**config.mk**
```make
export PLATFORM = asap7
export DESIGN_NAME = div_arbiter
export DESIGN_NICKNAME = d
export VERILOG_FILES = /design/src/rtl/div_arbiter.sv
export SDC_FILE = /design/constraint.sdc
export NUM_CORES = 1
export LEC_CHECK = 0
export ABC_AREA = 1
export BUFFER_PORTS_ARGS = -buffer_cell BUFx3_ASAP7_75t_R
export CAP_MARGIN = 20
export CORE_ASPECT_RATIO = 0.5
export CORE_MARGIN = 1
export CORE_UTILIZATION = 54
export CORNER = TC
export DETAILED_ROUTE_END_ITERATION = 12
export PLACE_DENSITY = 0.8
export SLEW_MARGIN = 20
export SYNTH_ARGS = -nofsm -noshare
export SYNTH_HDL_FRONTEND = slang
export SYNTH_SLANG_ARGS = --single-unit
```
**constraint.sdc**
```tcl
# times in ps, capacitances in fF
create_clock -name clk -period 750 [get_ports clk]
set_input_delay 225 -clock clk [delete_from_list [all_inputs] [get_ports clk]]
set_output_delay 225 -clock clk [all_outputs]
set_load 1 [all_outputs]
```
**src/rtl/div_arbiter.sv**
```systemverilog
// ---------------------------------------------------------------------------
// div_arbiter
//   Shares one iterative divider between N_REQ requesters. A round-robin
//   arbiter picks one request while idle. That requester's operands are driven
//   onto the divider and held for LATENCY clocks. The quotient and remainder
//   are then captured and returned over a valid/ready response channel. A
//   zero divisor does not use the divider: it answers q = all ones and r = a.
//
// Ports
//   clk, rst_n        clock, asynchronous active-low reset
//   req               per-requester request, held until its gnt bit pulses
//   a_in, b_in        packed operands, requester i at [i*WIDTH +: WIDTH]
//   gnt               one-hot, one-cycle pulse when operands are taken
//   div_a, div_b      operands to the shared divider
//   div_q, div_r      divider results, valid LATENCY clocks after load
//   rsp_valid/ready   response handshake
//   rsp_id/q/r        response payload: requester id, quotient, remainder
//   busy              high whenever the FSM is not idle
// ---------------------------------------------------------------------------
module div_arbiter #(
    parameter int N_REQ   = 4,
    parameter int WIDTH   = 8,
    parameter int LATENCY = 8,
    parameter int ID_W    = 2
) (
    input  logic                   clk,
    input  logic                   rst_n,
    input  logic [N_REQ-1:0]       req,
    input  logic [N_REQ*WIDTH-1:0] a_in,
    input  logic [N_REQ*WIDTH-1:0] b_in,
    output logic [N_REQ-1:0]       gnt,
    output logic [WIDTH-1:0]       div_a,
    output logic [WIDTH-1:0]       div_b,
    input  logic [WIDTH-1:0]       div_q,
    input  logic [WIDTH-1:0]       div_r,
    output logic                   rsp_valid,
    output logic [ID_W-1:0]        rsp_id,
    output logic [WIDTH-1:0]       rsp_q,
    output logic [WIDTH-1:0]       rsp_r,
    input  logic                   rsp_ready,
    output logic                   busy
);

    localparam int CNT_W = (LATENCY > 1) ? $clog2(LATENCY) : 1;

    typedef enum logic [1:0] {IDLE, RUN, DONE} state_t;

    state_t             state_q;
    logic [ID_W-1:0]    ptr_q;
    logic [ID_W-1:0]    id_q;
    logic [CNT_W-1:0]   cnt_q;
    logic [N_REQ-1:0]   gnt_q;
    logic [WIDTH-1:0]   div_a_q;
    logic [WIDTH-1:0]   div_b_q;
    logic [WIDTH-1:0]   rsp_q_q;
    logic [WIDTH-1:0]   rsp_r_q;
    logic               rsp_valid_q;

    // Unpack the operand buses so the selected requester can be indexed.
    logic [WIDTH-1:0] a_arr [N_REQ];
    logic [WIDTH-1:0] b_arr [N_REQ];

    genvar gi;
    generate
        for (gi = 0; gi < N_REQ; gi++) begin : g_unpack
            assign a_arr[gi] = a_in[gi*WIDTH +: WIDTH];
            assign b_arr[gi] = b_in[gi*WIDTH +: WIDTH];
        end
    endgenerate

    // Round-robin pick: first set request bit at or above the pointer, wrapping.
    logic            pick_found;
    logic [ID_W-1:0] pick_id;
    logic [ID_W:0]   scan_idx;
    logic [ID_W-1:0] ptr_d;

    always_comb begin
        pick_found = 1'b0;
        pick_id    = '0;
        scan_idx   = '0;
        for (int k = 0; k < N_REQ; k++) begin
            scan_idx = {1'b0, ptr_q} + (ID_W+1)'(k);
            if (scan_idx >= (ID_W+1)'(N_REQ)) begin
                scan_idx = scan_idx - (ID_W+1)'(N_REQ);
            end
            if (!pick_found && req[scan_idx[ID_W-1:0]]) begin
                pick_found = 1'b1;
                pick_id    = scan_idx[ID_W-1:0];
            end
        end
    end

    assign ptr_d = (pick_id == ID_W'(N_REQ-1)) ? '0 : pick_id + ID_W'(1);

    logic [WIDTH-1:0] sel_a;
    logic [WIDTH-1:0] sel_b;
    assign sel_a = a_arr[pick_id];
    assign sel_b = b_arr[pick_id];

    always_ff @(posedge clk or negedge rst_n) begin
        if (!rst_n) begin
            state_q     <= IDLE;
            ptr_q       <= '0;
            id_q        <= '0;
            cnt_q       <= '0;
            gnt_q       <= '0;
            div_a_q     <= '0;
            div_b_q     <= '0;
            rsp_q_q     <= '0;
            rsp_r_q     <= '0;
            rsp_valid_q <= 1'b0;
        end else begin
            // Grant is a single-cycle pulse.
            gnt_q <= '0;
            case (state_q)
                IDLE: begin
                    if (pick_found) begin
                        gnt_q <= N_REQ'(1) << pick_id;
                        id_q  <= pick_id;
                        ptr_q <= ptr_d;
                        if (sel_b != '0) begin
                            div_a_q <= sel_a;
                            div_b_q <= sel_b;
                            cnt_q   <= '0;
                            state_q <= RUN;
                        end else begin
                            // Divide by zero: answer directly, keep the divider inputs unchanged.
                            rsp_q_q     <= '1;
                            rsp_r_q     <= sel_a;
                            rsp_valid_q <= 1'b1;
                            state_q     <= DONE;
                        end
                    end
                end
                RUN: begin
                    cnt_q <= cnt_q + CNT_W'(1);
                    if (cnt_q == CNT_W'(LATENCY-1)) begin
                        rsp_q_q     <= div_q;
                        rsp_r_q     <= div_r;
                        rsp_valid_q <= 1'b1;
                        state_q     <= DONE;
                    end
                end
                DONE: begin
                    if (rsp_ready) begin
                        rsp_valid_q <= 1'b0;
                        state_q     <= IDLE;
                    end
                end
                default: state_q <= IDLE;
            endcase
        end
    end

    assign gnt       = gnt_q;
    assign div_a     = div_a_q;
    assign div_b     = div_b_q;
    assign rsp_valid = rsp_valid_q;
    assign rsp_id    = id_q;
    assign rsp_q     = rsp_q_q;
    assign rsp_r     = rsp_r_q;
    assign busy      = (state_q != IDLE);

endmodule

```
Word level (Yosys, flattened, before mapping)

Cells that the tools add are included.
W data, S select, Z words.

Flip-flop bits (word level): 46
Input port bits: 87
Output and inout bits: 40
Word-level logic and storage cells: 106

Add/subtract/negate cells: 9
Magnitude comparators: 9
Eq/ne operators: 9
Shifts and indexed selects: 1
Muxes and demuxes: 50
Bitwise operators: 1
Reduce and logical (&&, ||, !) cells: 17

Operators with widths:

| cell                  | number |
|---|---|
| $mux W8               | 10 |
| $bmux W8 S2           | 2 |
| $pmux W8 S2           | 2 |
| $mux W2               | 13 |
| $ge A3 B3 Y1 const B  | 4 |
| $lt A2 B3 Y1 const B  | 4 |
| $mux W1               | 12 |
| $ne A2 B2 Y1 const B  | 5 |
| $reduce_and A3 Y1     | 3 |
| $bmux W1 S2           | 4 |
| $mux W4               | 2 |
| $reduce_bool A8 Y1    | 1 |
| $sub A2 B1 Y2 const B | 4 |
| $add A2 B2 Y3 const B | 2 |
| $mux W3               | 2 |
| $pmux W2 S3           | 1 |
| $pmux W3 S2           | 1 |
| $reduce_and A5 Y1     | 1 |
| $eq A2 B2 Y1 const B  | 2 |
| $reduce_and A4 Y1     | 1 |
| $reduce_bool A2 Y1    | 2 |
| $shl A1 B2 Y4 const A | 1 |
| $add A2 B1 Y3 const B | 1 |
| $add A3 B1 Y3 const B | 1 |
| 11 further kinds      | 15 |

Logic depth before layout (Yosys ltp)

Gate-level depths: netlist of the first run.

Word-level depth: 22
Mapped depth: 20
Mapped depth without buffers: 18

Worst setup path after synthesis of the first run

Ideal clock, no wire load.

Path type: input port to flip-flop
Start point: input port req[0]
End point: register rsp_q_q[0], in the netlist rsp_q[0]
Data arrival time: 615.6 ps
Required time: 727.9 ps
Path slack: 112.2 ps
Stages on the path: 18
Buffers on the path: 2
Cells stage by stage: NAND2x1 > INVx2 > NOR2x2 > NAND2x2 > OAI21x1 > NAND2x2 > OAI21x1 > BUFx6f > NOR2x1 > OAI21x1 > NAND2x1 > NOR2x1 > NAND2x2 > INVx2 > AOI21x1 > BUFx6f > OAI21x1 > NAND2x2

Longest elaborated chain between the ends: 19
Elaborated cells on any way between the ends: 30

RTL lines:

| element                                    | line | RTL |
|---|---|---|
| from (decl)                                | 28   | `input logic [N_REQ-1:0] req,` |
| $bmux W1 S2                                | 86   | `if (!pick_found && req[scan_idx[ID_W-1:0]]) begin` |
| $mux W1 (implied by the code)              | 86   |  |
| $mux W1                                    | 86   |  |
| $logic_not A1 Y1                           | 86   |  |
| $logic_and A1 B1 Y1                        | 86   |  |
| $mux W1                                    | 86   |  |
| $logic_not A1 Y1                           | 86   |  |
| $logic_and A1 B1 Y1                        | 86   |  |
| [... 2 more ...]                           | -    |  |
| $logic_and A1 B1 Y1                        | 86   |  |
| $mux W2                                    | 86   |  |
| $not A2 Y3 (implied by the code)           | 98   | `assign sel_b = b_arr[pick_id];` |
| $bmux W8 S2                                | 98   |  |
| $mux W8 (implied by the code) (2 in a row) | 98   |  |
| $reduce_bool A8 Y1                         | 121  | `if (sel_b != '0) begin` |
| $ne A2 B2 Y1 (no source line)              | -    |  |
| $reduce_and A4 Y1 (no source line) *       | -    |  |
| to (signal assigned)                       | 138  | `rsp_q_q <= div_q;` |
| to (decl)                                  | 55   | `logic [WIDTH-1:0] rsp_q_q;` |

Mark *: on every way between the ends. The rest lies on a longest branch, timed or not. The select of a mux whose other input is x is not followed.
A chain may end at the register's enable or synchronous reset.

Worst setup path in the final report of the first run

Start point: input port req[2]
End point: register div_b_q[5], in the netlist div_b[5]

Longest elaborated chain between the ends: 18
Elaborated cells on any way between the ends: 28

RTL lines:

| element                                    | line | RTL |
|---|---|---|
| $bmux W1 S2                                | 86   |  |
| $mux W1 (implied by the code)              | 86   |  |
| $mux W1                                    | 86   |  |
| $logic_not A1 Y1                           | 86   |  |
| $logic_and A1 B1 Y1                        | 86   |  |
| $mux W1                                    | 86   |  |
| $logic_not A1 Y1                           | 86   |  |
| $logic_and A1 B1 Y1                        | 86   |  |
| $mux W1                                    | 86   |  |
| $logic_not A1 Y1                           | 86   |  |
| $logic_and A1 B1 Y1                        | 86   |  |
| $mux W2                                    | 86   |  |
| $not A2 Y3 (implied by the code)           | 98   |  |
| $bmux W8 S2                                | 98   |  |
| $mux W8 (implied by the code) (2 in a row) | 98   |  |
| $reduce_bool A8 Y1                         | 121  |  |
| $reduce_and A3 Y1 (no source line)         | -    |  |
| to (signal assigned)                       | 123  | `div_b_q <= sel_b;` |
| to (decl)                                  | 54   | `logic [WIDTH-1:0] div_b_q;` |

Several ways; a longest one is shown, not always the timed one. The select of a mux whose other input is x is not followed.

==> results of run 1 <==
==> sequential cells by signal, summed over array words and instances, names as in the netlist <==
name	flops
ptr_q	2
div_a	8
rsp_q	8
rsp_id	2
rsp_r	8
state_q	2
gnt	4
rsp_valid	1
div_b	8
cnt_q	3
==> cell families (layout without fill, tap and decap cells) <==
group	count (synthesis)	in the layout
flops	46	46
compound gates	130	130
simple gates	178	178
buf+inv	137	261
other cells	1	46
xor+xnor	2	2
==> per-stage QoR <==
stage	cell area (um2)	setup slack (ps)	utilization [%]	hold slack, ps	cells
3_5_place_dp	71.50	63.46	69.60	59.46	707
5_1_grt	72.46	106.6	70.54	61.83	715
2_1_floorplan	60.06	112.2	-	57.34	539
6_report	72.46	126.6	70.54	60.30	715
3_3_place_gp	71.50	72.36	69.60	59.78	707
4_1_cts	72.46	127.8	70.54	59.55	715
==> final cells by class <==
type                    instances  share of cell area, %
multi-input cells             310                  46.16
flip-flops and latches         46                  24.06
repair buffers                136                  16.42
inverters                     117                  7.163
tie cells                      46                  2.777
well taps                      52                  2.093
clock buffers                   8                  1.328
==> metal layers <==
layer / up-vias / wire length, um
M7: - / 0
M6: 0 / 0
M5: 0 / 73
M4: 82 / 110
M3: 270 / 542
M2: 2305 / 435
M1: 1807 / -
==> layout by cell type, fill, tap and decap left out, drive strengths merged <==
master / synthesis / routed
TIEHI: 1 / 46
OAI21: 78 / 78
OA211: 1 / 1
AO21: 13 / 13
NAND3: 17 / 17
AOI211: 1 / 1
NAND2: 78 / 78
OAI22: 11 / 11
OA21: 1 / 1
DFFASRHQN: 46 / 46
BUF: 20 / 144
AND2: 13 / 13
XOR2: 1 / 1
INV: 117 / 117
AOI21: 25 / 25
OR3: 9 / 9
XNOR2: 1 / 1
NOR3: 3 / 3
NOR2: 57 / 57
OR4: 1 / 1
==> worst min-delay path by stage <==
stage,end,slack [ps]
final,cnt_q[2]$_DFFE_PN0P_,60
after global routing,cnt_q[2]$_DFFE_PN0P_,62
after CTS,cnt_q[2]$_DFFE_PN0P_,60
after detailed placement,cnt_q[2]$_DFFE_PN0P_,59
after global placement,cnt_q[2]$_DFFE_PN0P_,60
after floorplan,cnt_q[2]$_DFFE_PN0P_,57
==> results.yml, run 1 <==
run_status:
  outcome: "completed"
yosys:
  synth_comb_area_leader: "simple AND/OR/NAND/NOR gates"
  post-synth-top-area-fraction_pct: 30.02
  ys_warn_count: 1
  ys_seq_area_share_pct: 30.02
  asyncSetResetFlopFracSynth_pct: 100.0
  simple_gate_area_share_of_the_yosys_netlist_pct: 30.95
  netlist_top_cells_area: "DFFASRHQNx1_ASAP7_75t_R (30%), OAI21x1_ASAP7_75t_R (16%), NAND2x1_ASAP7_75t_R (9.6%)"
  yosys.area.top_type: "DFFASRHQNx1_ASAP7_75t_R"
  syn_avg_cell_area_um2: 0.1176
  synth_compound_gate_area_share_pct: 26.08
  postSynthCellCount: 494
  synth.top_cells.by_count: "INVx1_ASAP7_75t_R (113), OAI21x1_ASAP7_75t_R (78), NAND2x1_ASAP7_75t_R (64)"
  post_synthesis_share_of_cell_area_spent_on_xor_and_xnor_gates_pct: 0.5522
  post_synth_fa_ha_maj_area_fraction_pct: 0
  yosysMostFrequentCell: "INVx1_ASAP7_75t_R"
  synth_seq_cells: 46
  netlist_area_um2: 58.09
  synthFlopType: "DFFASRHQNx1_ASAP7_75t_R"
  netlist-cell-type-count: 28
clock_tree:
  clk_root_buffer_cell: "BUFx4_ASAP7_75t_R"
  cts_tree: "done"
  ctsLongestPathBuffers: 2
  clock_sinks: 46
  postCtsSetupRepairBufs: 0
  clkLatencyLatePin_ps: 58
  cts_hold_buf: 0
  cts_clock_pin_slew_for_the_worst_setup_and_hold_paths_ps: 26
  ctsResizeCount: 0
  number_of_h_tree_levels: 2
  cts_made_buffers: 5
layout:
  sequential_cell_area_um2: 17.44
  n_antenna_cell: 0
  areaGrowthSynthToFinish_pct: 24.75
  layout-drive-gt1-share_pct: 27.30
  multiInputGateArea_um2: 33.45
  final.fill_count: 605
  finish.net_count: 749
floorplanning:
  die_width_um: 16.67
  die-area_um2: 155.6
  rows: 26
  floorplan.core_area_um2: 102.7
  initial_core_util_pct: 56.54
  design.portCount: 127
  die_h_um: 9.334
grt:
  grt_start_max_net_pins: 47
  global_route.overflow_total: 0
  grt_util_m3_pct: 18.03
  grt_busiest_layer: "M2"
  global_route.usage.m2_pct: 21.31
  grt_first_pass_wirelength_mm: 1.928
  grt_usage_pct: 9.391
  first_global_vias: 4308
  grt.m4_usage_pct: 2.849
detailed_routing:
  wl_mm: 1.162
  route.detailed.drc: 0
  num_vias: 4464
  drt-initial-drc-count: 100
  drt_pre_antenna_iters: 3
  drt.antenna.violating_nets: 0
  avgRoutedWirePerCell_um: 1.625
  post_drt_via_cell_ratio: 6.243
critical_path:
  cp.arrival_ps: 664
  worstPathCellList: "BUFx3 > NAND2x1 > AOI21x1 > INVx1 > NAND2x1 > OAI21x1 > OAI21x1 > BUFx3 > NOR2x1 > OAI21x1 > NAND2x1 > NOR2x1 > AND2x2 > NAND2x1 > NAND2x1 > NAND2x1 > NAND2x1"
  critPathRequiredTime_ps: 790
  cp_slowest_stage_delay_ps: 78
  critical_path.reg2reg.endpoint: "div_b[5]$_DFFE_PN0P_"
  cp_top_family: "simple AND/OR/NAND/NOR gates"
  cell_repeated_most_along_the_worst_path: "NAND2x1_ASAP7_75t_R"
  timing_worst_setup_path_type: "input pin to flop"
  critPathMaxFanout: 26
  cp-startpoint: "req[2]"
  worstSetupPathDepth: 17
  cp_num_buf_inv: 3
  timing.critical_path.slowest_stage_cell: "NAND2x1_ASAP7_75t_R"
  rrSetupSlack_ps: 141
  worstSetupStartpointType: "input pin"
  endpoint_kind: "flop"
  critical_path.reg2reg.startpoint: "ptr_q[0]$_DFFE_PN0P_"
  critical_path.endpoint: "div_b[5]$_DFFE_PN0P_"
  worst_r2r_path_depth: 16
min_path:
  holdCritStartpoint: "cnt_q[2]$_DFFE_PN0P_"
  worst_hold_path_type: "flop to flop"
  whs_path_depth: 1
sta:
  finalCritPeriodShare_pct: 83.12
  worst_pin_slew_ps: 196.0
  setup-violations-final: 0
  min_period_ps: 623.4
  rsz_0062_raised_after_global_routing: "false"
  clock_skew_ps: 3.738
  fmax_mhz: 1604
  finalHoldViolations: 0
  timing.slew.headroom_pct: 38.76
  finalSetupTns_ps: 0
  drv_slew: 0
placed_design:
  numPortBuffers: 126
  gp_routability_congestion: 0.5692
  detailedPlacementHpwl_um: 973.9
run:
  cap_violations: 0
Power of run 1 is left out: the tool's default activity adds up to more than one toggle a clock period on the data nets, which glitch-free logic cannot reach.
==> run 2: changes to the inputs <==
Settings changed: CORE_UTILIZATION 54 to 49, PLACE_DENSITY 0.8 to 0.76.
Clock period 750 ps to 520 ps, I/O delays scaled along.
==> run 2 against run 1 <==
Non-clock buffer count up 35; utilization decreased by 4.5 points; worst setup slack worse by 94 ps; routed wire length is 2.6% higher; first-iteration DRC count shrank 15%; sequential share of layout area decreased by 1.3 points; clock-buffer cell count decreased by 2; die area up 8.5%; largest cell class unchanged.
==> results.yml, run 2 (synthesis results as in run 1) <==
sta:
  drv_slew: 0
  finalCritPeriodShare_pct: 93.71
  min_period_ps: 487.3
  worst_pin_slew_ps: 143.1
  finalHoldViolations: 0
  finalSetupTns_ps: 0
  rsz_0062_raised_after_global_routing: "false"
  timing.slew.headroom_pct: 55.29
  clock_skew_ps: 4.096
  setup-violations-final: 0
  fmax_mhz: 2052
run_status:
  outcome: "completed"
floorplanning:
  die_width_um: 17.40
  die-area_um2: 168.7
  design.portCount: 127
  die_h_um: 9.699
  floorplan.core_area_um2: 115.9
  initial_core_util_pct: 50.10
  rows: 28
clock_tree:
  cts_tree: "done"
  clk_root_buffer_cell: "BUFx4_ASAP7_75t_R"
  postCtsSetupRepairBufs: 0
  ctsLongestPathBuffers: 2
  clock_sinks: 46
  cts_clock_pin_slew_for_the_worst_setup_and_hold_paths_ps: 26
  cts_made_buffers: 5
  ctsResizeCount: 0
  clkLatencyLatePin_ps: 58
  cts_hold_buf: 0
  number_of_h_tree_levels: 2
critical_path:
  cp-startpoint: "ptr_q[0]$_DFFE_PN0P_"
  endpoint_kind: "flop"
  worstSetupStartpointType: "flop"
  critPathRequiredTime_ps: 560
  critical_path.reg2reg.startpoint: "ptr_q[0]$_DFFE_PN0P_"
  timing_worst_setup_path_type: "flop to flop"
  critPathMaxFanout: 18
  cp.arrival_ps: 527
grt:
  global_route.usage.m2_pct: 20.76
  grt_usage_pct: 8.996
  global_route.overflow_total: 0
  grt_start_max_net_pins: 47
  grt.m4_usage_pct: 2.270
  grt_first_pass_wirelength_mm: 2.042
  grt_util_m3_pct: 17.31
  first_global_vias: 4585
  grt_busiest_layer: "M2"
detailed_routing:
  route.detailed.drc: 0
  post_drt_via_cell_ratio: 6.134
  avgRoutedWirePerCell_um: 1.583
  drt-initial-drc-count: 85
  wl_mm: 1.192
  num_vias: 4619
  drt.antenna.violating_nets: 0
  drt_pre_antenna_iters: 3
layout:
  layout-drive-gt1-share_pct: 31.85
  finish.net_count: 784
  most_common_cell_after_layout_fill_and_taps_aside: "BUFx3_ASAP7_75t_R"
  n_antenna_cell: 0
  areaGrowthSynthToFinish_pct: 31.73
  layout.cells.most_common_list: "BUFx3_ASAP7_75t_R (160), INVx1_ASAP7_75t_R (111), OAI21x1_ASAP7_75t_R (78)"
placed_design:
  detailedPlacementHpwl_mm: 1.028
  gp_routability_congestion: 0.5677
  numPortBuffers: 126
min_path:
  worst_hold_path_type: "flop to flop"
  holdCritStartpoint: "cnt_q[2]$_DFFE_PN0P_"
run:
  cap_violations: 0
## run 2: path summary, 6_finish.rpt
| check | slack, ps | depth (start not counted) | endpoint |
|---|---|---|---|
| max reg2reg | 33 | 17 | div_b[5]$_DFFE_PN0P_ |
| max | 33 | 17 | div_b[5]$_DFFE_PN0P_ |
| max in group asynchronous | 371 | 1 | rsp_valid$_DFFE_PN0P_ |
| min reg2reg | 59 | 1 | cnt_q[2]$_DFFE_PN0P_ |
| min in group asynchronous | 112 | 1 | rsp_q[2]$_DFFE_PN0P_ |
| min | 59 | 1 | cnt_q[2]$_DFFE_PN0P_ |
## run 2: area by class of cell
cell class | instances | area (um2)
multi-input combinational | 310 | 33.74
fill | 656 | 39.42
tap | 56 | 1.633
inverter | 117 | 5.220
clock inverter | 1 | 0.07290
clock buffer | 6 | 0.6853
sequential | 46 | 17.44
timing repair buffer | 171 | 15.72
tie | 46 | 2.012
## run 2: through the flow
step                      cells  hold WS [ps]  worst slack (ps)  utilization [%]  instance area (um2)
after CTS                   753         59.64             36.39            66.00                76.52
after detailed placement    746         60.53            -18.46            65.34                75.76
after global routing        753         62.10             11.23            66.00                76.52
after global placement      746         59.82            -11.51            65.34                75.76
final                       753         59.38             32.72            66.00                76.52
after floorplan             539         57.34            -43.48                -                60.49
## run 2: routing by layer
| metal | share of wire, % | wire length [um] |
|---|---|---|
| M3 | 47 | 566 |
| M2 | 37 | 438 |
| M4 | 8.9 | 106 |
| M6 | 0 | 0 |
| M7 | 0 | 0 |
| M5 | 6.7 | 80 |
## run 2: worst max-delay path, stage by stage (launching register included)
cell and delay, ps:
DFFASRHQNx1_ASAP7_75t_R 64, BUFx6f_ASAP7_75t_R 33, XOR2x2_ASAP7_75t_R 52, OAI21x1_ASAP7_75t_R 21, NAND2x1_ASAP7_75t_R 28, NOR2x1_ASAP7_75t_R 21
OAI21x1_ASAP7_75t_R 18, BUFx10_ASAP7_75t_R 31, NOR2x1_ASAP7_75t_R 16, OAI21x1_ASAP7_75t_R 15, NAND2x1_ASAP7_75t_R 14, NOR2x1_ASAP7_75t_R 18
NAND2x2_ASAP7_75t_R 17, INVx2_ASAP7_75t_R 13, NAND2x1_ASAP7_75t_R 14, NAND2x2_ASAP7_75t_R 46, NAND2x1_ASAP7_75t_R 20, NAND2x1_ASAP7_75t_R 14
Power of run 2 is left out for the same reason.
